$ cat src/rtl/game_controller_p.sv
// game_controller_p
// Round-based game control FSM. It drives the datapath command strobes and
// runs the user-turn timeout, round counting, win detection, multi-life retry
// and enter rising-edge detection internally.
//
// Ports:
//   clock_50            system clock, rising edge
//   reset               asynchronous, active-low
//   enter               start/restart key (level, already synchronised)
//   end_fpga, end_user  datapath sequence-shown / user-entry-done flags
//   match               user entry equals sequence (looked at in CHECK only)
//   r1, r2              global / per-round datapath resets
//   e1..e4              setup / user-play / fpga-play / check enables
//   sel                 result display select
//   round               rounds completed in the current game
//   lives_left          attempts remaining
//   timer               cycles elapsed in the current user turn
//   won                 last game won (meaningful in RESULT)
module game_controller_p #(
    parameter int MAX_ROUNDS = 16,
    parameter int ROUND_W    = 5,
    parameter int TIMEOUT    = 250_000_000,
    parameter int TIME_W     = 28,
    parameter int LIVES      = 1
) (
    input  logic               clock_50,
    input  logic               reset,
    input  logic               enter,
    input  logic               end_fpga,
    input  logic               end_user,
    input  logic               match,
    output logic               r1,
    output logic               r2,
    output logic               e1,
    output logic               e2,
    output logic               e3,
    output logic               e4,
    output logic               sel,
    output logic [ROUND_W-1:0] round,
    output logic [2:0]         lives_left,
    output logic [TIME_W-1:0]  timer,
    output logic               won
);

    typedef enum logic [2:0] {
        INIT       = 3'd0,
        SETUP      = 3'd1,
        PLAY_FPGA  = 3'd2,
        PLAY_USER  = 3'd3,
        CHECK      = 3'd4,
        NEXT_ROUND = 3'd5,
        RETRY      = 3'd6,
        RESULT     = 3'd7
    } state_t;

    localparam logic [ROUND_W-1:0] MAX_R    = ROUND_W'(MAX_ROUNDS);
    localparam logic [TIME_W-1:0]  T_LAST   = TIME_W'(TIMEOUT - 1);
    localparam logic [2:0]         LIVES_V  = 3'(LIVES);

    state_t state, state_nxt;
    logic   enter_q;
    logic   enter_rise;
    logic   time_up;
    logic   last_life;

    assign enter_rise = enter & ~enter_q;
    assign time_up    = (timer == T_LAST);
    assign last_life  = (lives_left <= 3'd1);

    // Next state and Moore command decode.
    always_comb begin
        state_nxt = state;
        r1 = 1'b0;
        r2 = 1'b0;
        e1 = 1'b0;
        e2 = 1'b0;
        e3 = 1'b0;
        e4 = 1'b0;
        sel = 1'b0;
        case (state)
            INIT: begin
                r1 = 1'b1;
                r2 = 1'b1;
                state_nxt = SETUP;
            end
            SETUP: begin
                e1 = 1'b1;
                if (enter_rise) state_nxt = PLAY_FPGA;
            end
            PLAY_FPGA: begin
                e3 = 1'b1;
                if (end_fpga) state_nxt = PLAY_USER;
            end
            PLAY_USER: begin
                e2 = 1'b1;
                // Timeout wins over a late end_user in the same cycle.
                if (time_up)       state_nxt = last_life ? RESULT : RETRY;
                else if (end_user) state_nxt = CHECK;
            end
            CHECK: begin
                e4 = 1'b1;
                if (match) state_nxt = NEXT_ROUND;
                else       state_nxt = last_life ? RESULT : RETRY;
            end
            NEXT_ROUND: begin
                r2 = 1'b1;
                state_nxt = (round + ROUND_W'(1) == MAX_R) ? RESULT : PLAY_FPGA;
            end
            RETRY: begin
                r2 = 1'b1;
                state_nxt = PLAY_FPGA;
            end
            RESULT: begin
                sel = 1'b1;
                if (enter_rise) state_nxt = INIT;
            end
            default: state_nxt = INIT;
        endcase
    end

    always_ff @(posedge clock_50 or negedge reset) begin
        if (!reset) state <= INIT;
        else        state <= state_nxt;
    end

    always_ff @(posedge clock_50 or negedge reset) begin
        if (!reset) begin
            enter_q    <= 1'b0;
            timer      <= '0;
            round      <= '0;
            lives_left <= LIVES_V;
            won        <= 1'b0;
        end else begin
            enter_q <= enter;
            // Count only while staying in the user turn; any exit clears it.
            timer <= (state == PLAY_USER && state_nxt == PLAY_USER) ?
                     timer + TIME_W'(1) : '0;
            case (state)
                INIT: begin
                    round      <= '0;
                    lives_left <= LIVES_V;
                    won        <= 1'b0;
                end
                PLAY_USER, CHECK: begin
                    // Last life lost: game over.
                    if (state_nxt == RESULT) begin
                        won        <= 1'b0;
                        lives_left <= 3'd0;
                    end
                end
                NEXT_ROUND: begin
                    if (round != MAX_R) round <= round + ROUND_W'(1);
                    if (state_nxt == RESULT) won <= 1'b1;
                end
                RETRY: lives_left <= lives_left - 3'd1;
                default: ;
            endcase
        end
    end

endmodule

$ cat config.mk
export PLATFORM = ihp-sg13g2
export DESIGN_NAME = game_controller_p
export DESIGN_NICKNAME = d
export VERILOG_FILES = /design/src/rtl/game_controller_p.sv
export SDC_FILE = /design/constraint.sdc
export NUM_CORES = 1
export LEC_CHECK = 0
export ABC_AREA = 1
export BUFFER_PORTS_ARGS = -buffer_cell sg13g2_buf_2
export CORE_UTILIZATION = 35
export DETAILED_ROUTE_END_ITERATION = 12
export SYNTH_ARGS = -nofsm -noshare
export SYNTH_HDL_FRONTEND = slang
export SYNTH_SLANG_ARGS = --single-unit
export TNS_END_PERCENT = 10
$ cat constraint.sdc
create_clock -name clock_50 -period 2.88 [get_ports clock_50]
set_input_delay 0.144 -clock clock_50 [delete_from_list [all_inputs] [get_ports clock_50]]
set_output_delay 0.144 -clock clock_50 [all_outputs]
set_load 0.01 [all_outputs]
==> results of run 1 <==
==> stage by stage <==
stage                     std cells  power (mW)
after CTS                       338        1.46
after detailed placement        321        1.20
after global placement          321        1.20
final                           338        1.45
after global routing            338        1.53
after floorplan                 265        1.08
==> synth_stat cells (all sizes together) <==
cell,instances
xnor2,1
nor4,2
a21oi,6
o21ai,8
and3,1
a21o,2
nand2,31
inv,53
nor3,44
nand2b,2
and2,3
a22oi,1
dfrbpq,41
nor2,51
nor2b,5
buf,2
nand4,6
nand3,6
==> worst paths after layout <==
check	start	end	slack, ns	depth (start not counted)
min reg2reg	timer[0]	timer[0]	0.31	1
min	reset	round[0]	0.13	1
max reg2reg	timer[0]	timer[27]	0.65	11
max	timer[0]	timer[27]	0.65	11
min in group clock_50	end_fpga	state[0]	0.21	4
max in group asynchronous	reset	timer[25]	2.03	4
==> power groups by stage <==
stage	Combinational [mW]	Clock (mW)	Sequential [mW]
2_1_floorplan	0.194	0	0.883
3_3_place_gp	0.312	0	0.885
3_5_place_dp	0.315	0	0.887
4_1_cts	0.317	0.272	0.876
5_1_grt	0.356	0.296	0.882
6_report	0.313	0.264	0.876
==> timing repair <==
item,CTS,global route
resized for setup,0,0
endpoints found under the hold margin,1,0
setup buffers,0,0
hold buffers,1,0
==> layout make-up <==
cell class              instances  area [µm²]  area share
flip-flops and latches         41        2010       0.450
multi-input cells             169        1470       0.329
repair buffers                 59         526       0.118
inverters                      53         290      0.0650
clock buffers                   9         131      0.0293
clock inverters                 7        38.1     0.00854
==> registers in the layout, summed over array words and instances, names as in the netlist <==
| register | cells |
|---|---|
| round | 5 |
| won | 1 |
| enter_q | 1 |
| state | 3 |
| lives_left | 3 |
| timer | 28 |
==> per-layer routing <==
| metal | track usage | vias up |
|---|---|---|
| Metal5 | 0 | - |
| Metal2 | 0.138 | 779 |
| Metal3 | 0.0822 | 26 |
| Metal1 | - | 1016 |
| Metal4 | 0 | 0 |
==> logic make-up (layout without fill, tap and decap cells) <==
kind of cell	Yosys count	count (layout)	share of synthesized area
buffers and inverters	55	128	0.0806
AOI/OAI and AO/OA	17	17	0.0432
DFF	41	41	0.531
xor gates and xnor gates	1	1	0.00384
and+or+nand+nor	151	151	0.341
==> impl_summary.md, run 1 <==
Pwr
The part of the power in combinational logic is 0.215. The leakage power figure is just under 400 nW. The switching power as a share of total power is 0.260. The sequential group share of total power is 0.603. Power spread over the standard cell area amounts to 326 mW/mm². The cell-internal power is around 1.1 mW. The net switching power is about 380 µW. The clock network power share is 0.181. The worst ir drop on vdd is roughly 4.6 mV.

Logic synthesis
The post-synthesis instance area is between 0.003 and 0.004 mm². The count of state elements after synthesis is 41. The count of mapped cells out of synthesis is 265. The cell accounting for the most synthesized area is sg13g2_dfrbpq_1. Of the post-synthesis cell area, the dominant cell type holds 0.531. In the post-synthesis netlist, the biggest area contributors are sg13g2_dfrbpq_1 53%, sg13g2_nor2_1 9.6%, sg13g2_nor3_1 9.4%. Synthesis produced a netlist with a net count of roughly 270.

For this run, the number of Yosys warnings is 1. The average cell area after synthesis is roughly 14 µm². The sequential-to-total area share from yosys stat is 0.531.

The number of library cell types mapped by synthesis is 24.

GRT
The number of antenna violations at the first check in global routing is 0. In the global route stage, overall resource usage came out at 0.0534. The via count of the first global-routing pass was 1,877. The first global-routing pass estimated 11,800 µm of wire. The overall overflow remaining after global route is 0. The pin count of the biggest net entering global routing is 9.

Floorplanning
For this design the top-level I/O count stands at 50. For this configuration, the core starts out at a cell density of 0.358. Row generation in the floorplan step produced 27 rows. The total die area is 0.0193 mm². The total area inside the core boundary comes to 0.0106 mm². The die is about 140 µm wide. The floorplan die height is roughly 140 µm.

The flow inserted 0 tap cells.

Layout
At the end of the flow, the number of nets in the layout was approximately 340. Fill cells in the final layout number approximately 680. For this run, the share of the core covered by cells in the final layout is 0.422. Compared with the post-synthesis result, the final layout area differs by 18.0%. The number of antenna diodes in the final layout is 0. The most common cell after layout, fill and taps aside is sg13g2_inv_1.

In the final layout, the share of cells above drive strength 1 is 0.201. The cell area after layout is between 0.004 and 0.005 mm². In the layout the commonest cells are 59 x sg13g2_inv_1, 50 x sg13g2_nor2_1, 49 x sg13g2_buf_2.

CTS
After clock tree synthesis, the clock-pin slew on the worst setup and hold paths is 0.05 ns. The clock root buffer master is sg13g2_buf_4. The TritonCTS clock tree is built. The longest clock path from root to sink contains 2 buffers. The number of buffers created by CTS is 9. The later pin in the worst-skew pair is clocked with a latency of approximately 0.23 ns.

The number of levels in the clock H-tree is 3. The TritonCTS sink count is 41.

Timing
For the pin with the worst max-slew slack, the measured transition is approximately 0.38 ns. The final setup skew is 0.00824 ns. The final critical path time including I/O delays and setup is ~2.2 ns. The final hold slack is about 0.13 ns. The normalized max-slew margin is 0.850. The setup total negative slack is 0 ns. The final number of setup-violating endpoints is 0. The max-fanout violation count was 0. Setup repair after global routing left no endpoint under its margin. The share of the clock period used by the worst path is 0.773. The highest achievable clock rate is roughly 450 MHz.

The number of hold-slack violations in the final timing report is 0. Across all setup checks in the final design, the least slack found is ~0.65 ns. The number of pins with negative max-slew slack in the final report is 0.

Placed design
The count of buffers added on input and output ports is slightly below 50. The HPWL reported at the end of detailed placement is roughly 5700 µm. The routability congestion estimate from global placement is 0.471.

The placed instances occupy a cell area of 0.00428 mm². At the placement stage, the worst setup path has a slack of 0.698 ns.

Setup path
The kind of cell adding the most delay to the critical path is simple AND/OR/NAND/NOR gates. The critical path goes through nand2_2 > nor3_2 > nand4_1 > nor3_2 > nand4_1 > nor3_2 > nand4_1 > nor3_2 > nand3_1 > nand2b_2 > nor2b_2. The critical path startpoint category is a flop. The type of the setup path with the least slack is reg -> reg. The critical-path cell with the highest stage delay is sg13g2_nand4_1. The required time at the worst-slack endpoint is 3.00 ns.

The largest single stage delay on the critical path is 0.29 ns. The signal arrival time at the worst endpoint is approximately 2.4 ns. Together, buffers and inverters on the worst path number 0. The element type at the critical path end is a flop. Of all nets on the critical path, the largest fanout is 5. In this design, the critical path's most frequently occurring cell is sg13g2_nor3_2.

Detailed routing
Before antenna repair, the detailed router went through 5 iterations. In this run, the number of DRC markers left after iteration 0 of detailed routing was about 130. The detailed router used layers up to and including Metal4. The residual DRC count is 0. The via count is between 1,500 and 2,000.

The final routed wire length divided by cell count is between 20 and 25 µm. The residual antenna-violating net count after detailed routing is 0. The sum of routed wire segments on Metal2 is 3860 µm.

Summed over all nets, wire length on Metal3 after detailed routing comes to between 3000 and 4000 µm. The routed length on Metal4 is roughly 90 µm. Summed over all layers, the routed wires come to about 7100 µm. Using the TritonRoute via totals, the vias-per-cell ratio works out to between 5 and 6.

Hold path
In this run the worst hold path is classified as in -> async.

Outcome
The run finished with clean final reports.

Job
The max-cap violation count is 0.
Note: power is estimated with default switching activity, not from simulation.
==> inputs of run 2 (changes only) <==
Settings changed: ABC_AREA 1 to 0.
Clock period 2.88 ns to 2.2 ns, I/O delays scaled along.
==> run 2 against run 1 <==
Against the previous run: via count up 12%; die area up 7.6%; maximum frequency up 38%; core utilization down 0.16 points; highest routed layer unchanged.
==> impl_summary.md, run 2 <==
Pwr
The cell-internal power is 1.51 mW (+40%). The power consumption is 2.13 mW (+47%). The leakage power figure was 427 nW (+8.5%). The sequential group share of total power came to 0.552 (-0.051). The power per standard cell area is 441 mW/mm² (+36%). The net switching power is 623 µW (+65%). The worst ir drop on vdd was 6.92 mV (+49%).

The switching power as a share of total power came to 0.293 (+0.0321). The part of the power in combinational logic is 0.287 (+0.072). The clock network power share is 0.161 (-0.020).

Layout
The layout net count was 339 (unchanged). The most common cell after layout, fill and taps aside is sg13g2_buf_2. In the final layout, the registers with the most flip-flops are timer x28, round x5. Compared with the post-synthesis result, the final layout area differs by 15.7%.

In the layout the commonest cells are 49 x sg13g2_buf_2, 41 x sg13g2_dfrbpq_1, 37 x sg13g2_nor2_1. The fraction of layout instances using a drive strength above 1 was 0.195 (-0.00592). The register with the most flip-flops in the final layout is timer. The antenna diode count was 0 (unchanged).

The flip-flop count of the largest register, all copies and words added was 28 (unchanged).

Timing
The final setup skew was 0.00815 ns (-0.0000920 ns). The final critical path time including I/O delays and setup is 1.61 ns (-0.613 ns). The number of pins with negative max-slew slack in the final report is 0 (unchanged). The number of hold-slack violations in the final timing report is 0 (unchanged). The setup total negative slack is 0 ns (unchanged). The final number of setup-violating endpoints was 0 (unchanged). The normalized max-slew margin is 0.841 (-0.00911). The transition time at the pin with the least slew margin came to 0.398 ns (+0.0228 ns). Setup repair after global routing left no endpoint under its margin.

The share of the clock period used by the worst path is 0.734 (-0.0394). The max-fanout violation count is 0 (unchanged). The highest achievable clock rate is 619 MHz (+38%).

Placed design
The HPWL reported at the end of detailed placement is 6630 µm (+17%). The routability congestion estimate from global placement is 0.508 (+8.0%). The count of port buffers added during placement is 49 (unchanged).

GRT
The global router's overall resource usage is 0.0571 (+0.00367). The overall overflow remaining after global route came to 0 (unchanged). The pin count of the biggest net entering global routing is 9 (unchanged). The number of antenna violations at the first check in global routing was 0 (unchanged).

The global-route wire length before repair is 13,600 µm (+15%). The via count of the first global-routing pass was 2,187 (+17%).

Detailed routing
The via count is 2,035 (+12%). The residual antenna-violating net count after detailed routing came to 0 (unchanged). The total detailed-routing wirelength is 8570 µm (+21%). The ratio of routed vias to standard cells came to 6.02 (+12%). The DRC marker count from the first detailed-route iteration was 121 (-6.2%). The residual DRC count came to 0 (unchanged). The final routed wire length divided by cell count is 25.4 µm (+21%).

The number of iterations in the first detailed-routing pass is 4 (-1).

CTS
The buffer count from post-CTS setup fixing is 0 (unchanged). The tree is rooted in a sg13g2_buf_4. The number of buffers created by CTS came to 9 (unchanged). The number of levels in the clock H-tree is 3 (unchanged). The TritonCTS sink count came to 41 (unchanged).

The count of hold-fix buffers inserted at cts is 1 (unchanged). TritonCTS built the clock tree. The buffer levels on the longest clock path is 2 (unchanged). The number of resized instances in the post-cts repair step is 0 (unchanged). The insertion delay to the later sink of the worst-skew pair is 0.23 ns (about the same). The clock-pin slew reported for the worst setup and hold paths after clock tree synthesis is 0.05 ns (about the same).

Setup path
The worst setup path is captured at a flop. The type of the setup path with the least slack is reg -> reg. In this run the critical register-to-register path is captured at timer[20]. The register-to-register path setup slack was 0.59 ns (-0.07 ns). The worst setup path is launched from a flop. The signal arrival time at the worst endpoint is 1.72 ns (-0.63 ns). The required time at the worst-slack endpoint is 2.31 ns (-0.69 ns). The maximum net fanout on the critical path came to 6 (+1). The worst register-to-register path begins at timer[0]. The cell count of the worst reg-to-reg path is 6 (-5).

Logic synthesis
The number of library cell types mapped by synthesis came to 32 (+33%). The number of nets produced by synthesis is 269 (-0.74%). The combinational family with the most area after synthesis is simple AND/OR/NAND/NOR gates. For this run, the leading register cell type out of synthesis is sg13g2_dfrbpq_1.

The post-synthesis xor/xnor area fraction is 0.0905 (+0.0866). The simple-gate area share of the yosys netlist is 0.264 (-0.0775). The count of state elements after synthesis is 41 (unchanged). The sequential-to-total area share from yosys stat is 0.482 (-0.0494). The number of warnings issued by yosys is 1 (unchanged). In the post-synthesis netlist, the biggest area contributors are sg13g2_dfrbpq_1 48%, sg13g2_nor2_1 6.4%, sg13g2_o21ai_1 5.7%. The cell accounting for the most synthesized area is sg13g2_dfrbpq_1. The share of the synthesized area in the top cell type is 0.482 (-0.0494).

The mux cell area share after synthesis is 0.00435 (+0.00435). The area fraction in compound gates after synthesis came to 0.115 (+0.0716). The post-synthesis instance area is 0.00417 mm² (+10%). The count of mapped cells out of synthesis was 263 (-0.75%). The most repeated cell in the gate-level netlist after synthesis is sg13g2_dfrbpq_1. The average cell area after synthesis is 15.9 µm² (+11%). Ranked by instance count, the synthesized netlist is headed by 41 x sg13g2_dfrbpq_1, 37 x sg13g2_nor2_1, 26 x sg13g2_o21ai_1, 23 x sg13g2_nand2_1, 16 x sg13g2_xor2_1.

Floorplanning
The number of rows in the core area is 28 (+3.7%). The number of well taps was 0 (unchanged). The initial core utilization is 0.363 (+0.00580). The area inside the core boundary is 0.0115 mm² (+8.5%). The die extent in x is 144 µm (+3.7%).

The total die area came to 0.0208 mm² (+7.6%). The number of top-level pins is 50 (unchanged). The floorplan die height is 144 µm (+3.7%).

Hold path
The tightest min-delay check is of the in -> async type.

Job
The max-cap violation count is 0 (unchanged).

Outcome
The flow ran to the end, and the final reports show no timing, DRC or antenna violations.
-- run 2: cell types whose count changed after synthesis, sizes merged, moves of 4 or more --
cell and change:
nand2 -8, a22oi +4, nand2b +4, a21oi +6, nor2 -12, and2 +4
xnor2 +9, xor2 +16, and4 +7, or2 +5, inv -41, nor3 -34
buf +9, o21ai +18
-- run 2: cell type report --
| class | instances | area (µm²) |
|---|---|---|
| clock inverter | 7 | 38.1 |
| clock buffer | 9 | 131 |
| multi-input combinational | 199 | 1980 |
| fill | 750 | 6660 |
| sequential | 41 | 2010 |
| timing repair buffer | 70 | 606 |
| inverter | 12 | 65.3 |
-- run 2: cell families (layout without fill, tap and decap cells) --
family          after synthesis  after routing
compound gates               49             49
buf+inv                      23             98
xor+xnor                     26             26
flops                        41             41
simple gates                123            123
mux                           1              1
-- run 2: power by group through the flow --
stage          combinational (mW)  sequential, mW  clock, mW
4_1_cts                     0.616            1.17      0.352
6_report                    0.611            1.18      0.343
3_3_place_gp                0.611            1.19          0
5_1_grt                     0.691            1.18      0.386
2_1_floorplan               0.416            1.18          0
3_5_place_dp                0.612            1.19          0
-- run 2: worst max-delay path: stages (launching register included) --
cell and delay [ns]:
sg13g2_dfrbpq_1 0.25, sg13g2_and4_2 0.24, sg13g2_nand3_1 0.26, sg13g2_nor4_1 0.41, sg13g2_nand3_1 0.17, sg13g2_xor2_1 0.12
sg13g2_nor2_1 0.05
-- run 2: metrics by stage --
stage               area (µm²)  cells   util  setup WS (ns)  hold slack, ns
finish                    4820    338  0.420          0.585          0.0952
floorplan                 4170    263      -          0.768           0.142
CTS                       4820    338  0.420          0.575          0.0895
global route              4820    338  0.420          0.427          0.0793
global placement          4640    321  0.404          0.639           0.213
detailed placement        4640    321  0.404          0.593           0.214
-- run 2: metal layers --
metal | track usage | up-vias | wire length, µm
Metal4 | 0 | 0 | 91
Metal2 | 0.140 | 943 | 4480
Metal5 | 0 | - | 0
Metal1 | - | 1073 | -
Metal3 | 0.0936 | 19 | 4000
-- run 2: worst max path at each step --
stage                         from  depth (start not counted)       endpoint  slack [ns]
after floorplan           timer[0]                          6  lives_left[0]        0.77
after global placement    timer[0]                          7      timer[25]        0.64
after detailed placement  timer[0]                          7      timer[25]        0.59
after CTS                 timer[0]                          6      timer[20]        0.58
after global routing      timer[0]                          6      timer[20]        0.43
final                     timer[0]                          6      timer[20]        0.59
==> inputs of run 3 (changes only) <==
Clock period 2.2 ns to 1.69 ns, I/O delays scaled along.
==> run 3 against run 2 <==
Against the previous run: sequential power up 31%; routed wire length down 2.1%; maximum frequency up 4.1%; design area up 0.49%; die area unchanged; critical path type unchanged; via count down 1.9%; largest cell class unchanged; cell count up 0.89%.
==> impl_summary.md, run 3 (synthesis gave the netlist of run 2 again) <==
GRT
The via count of the first global-routing pass was 2,086 (-4.6%). The global-route wire length before repair was 13,300 µm (-2.0%). The pin count of the biggest net entering global routing is 9 (unchanged). The global router's overall resource usage was 0.0567 (-0.000331). The overall overflow remaining after global route is 0 (unchanged). The number of antenna violations at the first check in global routing is 0 (unchanged).

CTS
The TritonCTS sink count was 41 (unchanged). TritonCTS built the clock tree. The buffer levels on the longest clock path was 2 (unchanged). The number of levels in the clock H-tree is 3 (unchanged). The number of resized instances in the post-cts repair step came to 0 (unchanged).

The number of buffers created by CTS is 9 (unchanged). The clock-pin slew reported for the worst setup and hold paths after clock tree synthesis is 0.04 ns (about the same). The insertion delay to the later sink of the worst-skew pair is 0.23 ns (about the same). The tree is rooted in a sg13g2_buf_4.

The count of hold-fix buffers inserted at cts is 1 (unchanged). The buffer count from post-CTS setup fixing is 0 (unchanged).

Placed design
The HPWL reported at the end of detailed placement was 6670 µm (+0.57%). The routability congestion estimate from global placement is 0.517 (+1.6%). The cell area after placement came to 0.00466 mm² (+0.51%). The count of port buffers added during placement is 49 (unchanged).

Floorplanning
The die extent in x is 144 µm (unchanged). The number of well taps came to 0 (unchanged). The number of top-level pins is 50 (unchanged).

The area inside the core boundary is 0.0115 mm² (unchanged). The initial core utilization was 0.363 (unchanged). The number of rows in the core area is 28 (unchanged). The total die area is 0.0208 mm² (unchanged). The floorplan die height is 144 µm (unchanged).

Setup path
The type of the setup path with the least slack is reg -> reg. The slowest stage of the critical path is the sg13g2_dfrbpq_1 cell. STA classifies the critical path endpoint as a flop. The signal arrival time at the worst endpoint was 1.67 ns (-0.05 ns). The longest individual stage delay on the worst path came to 0.24 ns (-0.17 ns).

The required time at the worst-slack endpoint is 1.80 ns (-0.51 ns). The signal on the critical path passes through and4_2 > and4_2 > and4_2 > mux2_1 > o21ai_1 > a21o_1. The most numerous cell type found on the critical path is sg13g2_and4_2. The maximum net fanout on the critical path came to 6 (unchanged). The critical path startpoint category is a flop.

Layout
The cell area after layout was 0.00485 mm² (+0.49%). The fraction of layout instances using a drive strength above 1 came to 0.196 (+0.00121). From synthesis to final layout, the design area changed by 16.2%. Leaving out fill and tap cells, the most frequent cell in the layout is sg13g2_buf_2.

The largest registers in the layout are timer x28, round x5. Leaving out fill and tap cells, the most frequent cells in the layout are 50 x sg13g2_buf_2, 41 x sg13g2_dfrbpq_1, 37 x sg13g2_nor2_1. The flip-flop count of the largest register, all copies and words added is 28 (unchanged). The antenna diode count came to 0 (unchanged). The register with the most flip-flops is timer.

The layout net count is 342 (+0.88%).

Detailed routing
The via count came to 1,996 (-1.9%). The residual antenna-violating net count after detailed routing came to 0 (unchanged). The residual DRC count is 0 (unchanged). The number of iterations in the first detailed-routing pass came to 4 (unchanged). The ratio of routed vias to standard cells is 5.85 (-2.8%). The total detailed-routing wirelength is 8390 µm (-2.1%). The final routed wire length divided by cell count is 24.6 µm (-3.0%).

The DRC marker count from the first detailed-route iteration is 115 (-5.0%).

Pwr
The leakage power figure is 427 nW (about the same). The power consumption is 2.76 mW (+30%). The worst ir drop on vdd is 7.56 mV (+9.3%). The power per standard cell area was 570 mW/mm² (+29%).

Timing
The number of hold-slack violations in the final timing report was 0 (unchanged). The transition time at the pin with the least slew margin was 0.344 ns (-0.0543 ns). The number of pins with negative max-slew slack in the final report came to 0 (unchanged).

The final critical path time including I/O delays and setup is 1.55 ns (-0.0638 ns). Setup repair after global routing left no endpoint under its margin. The share of the clock period used by the worst path is 0.918 (+0.184). The final setup skew is 0.00527 ns (-0.00288 ns). The setup total negative slack came to 0 ns (unchanged). The max-fanout violation count is 0 (unchanged). The highest achievable clock rate is 645 MHz (+4.1%). The final number of setup-violating endpoints is 0 (unchanged). The normalized max-slew margin is 0.863 (+0.0217).

Outcome
The run finished with clean final reports.

Job
The max-cap violation count is 0 (unchanged).

Hold path
The path class of the lowest-slack min-delay path is in -> async.
[run 3: changes by cell type in the layout (fill, tap and decap cells not counted)]
cell and change:
sg13g2_buf_1 +2, sg13g2_buf_2 +1
[run 3: area by class of cell]
class | count | area (µm²)
Sequential cell | 41 | 2010
Timing Repair Buffer | 73 | 630
Clock buffer | 9 | 131
Multi-Input combinational cell | 199 | 1980
Clock inverter | 7 | 38.1
Fill cell | 743 | 6630
Inverter | 12 | 65.3
[run 3: final timing paths]
| path | start | to | slack, ns | cells after the start |
|---|---|---|---|---|
| worst max-delay path | timer[0] | lives_left[0] | 0.14 | 6 |
| worst min-delay path | reset | timer[12] | 0.07 | 1 |
| worst max register to register | timer[0] | lives_left[0] | 0.14 | 6 |
| worst min register to register | timer[0] | timer[0] | 0.33 | 1 |
| max in group asynchronous | reset | won | 1.18 | 3 |
| min in group clock_50 | end_user | state[2] | 0.10 | 3 |
[run 3: worst max-delay path: cells and delay by family (launching register included)]
kind | cells | cell delay, ns
AOI/OAI and AO/OA | 2 | 0.33
DFF | 1 | 0.24
muxes | 1 | 0.17
and+or+nand+nor | 3 | 0.69
[run 3: stage by stage]
step | util | instances | setup slack [ns] | hold WS [ns]
6_report | 0.422 | 341 | 0.139 | 0.0689
2_1_floorplan | - | 263 | 0.258 | 0.117
5_1_grt | 0.422 | 341 | 0.0210 | 0.0585
3_5_place_dp | 0.406 | 324 | 0.156 | 0.191
4_1_cts | 0.422 | 341 | 0.141 | 0.0698
3_3_place_gp | 0.406 | 324 | 0.186 | 0.191
[run 3: power by group]
group	internal (mW)	switching, mW	total [mW]
combinational	0.300	0.490	0.790
sequential	1.45	0.0829	1.54
clock	0.208	0.231	0.440
total	1.96	0.804	2.76
[run 3: routing by layer]
metal | track usage | vias to the layer above | wire, µm
Metal3 | 0.0919 | 11 | 3880
Metal5 | 0 | - | 0
Metal1 | - | 1089 | -
Metal2 | 0.141 | 896 | 4410
Metal4 | 0.000219 | 0 | 99
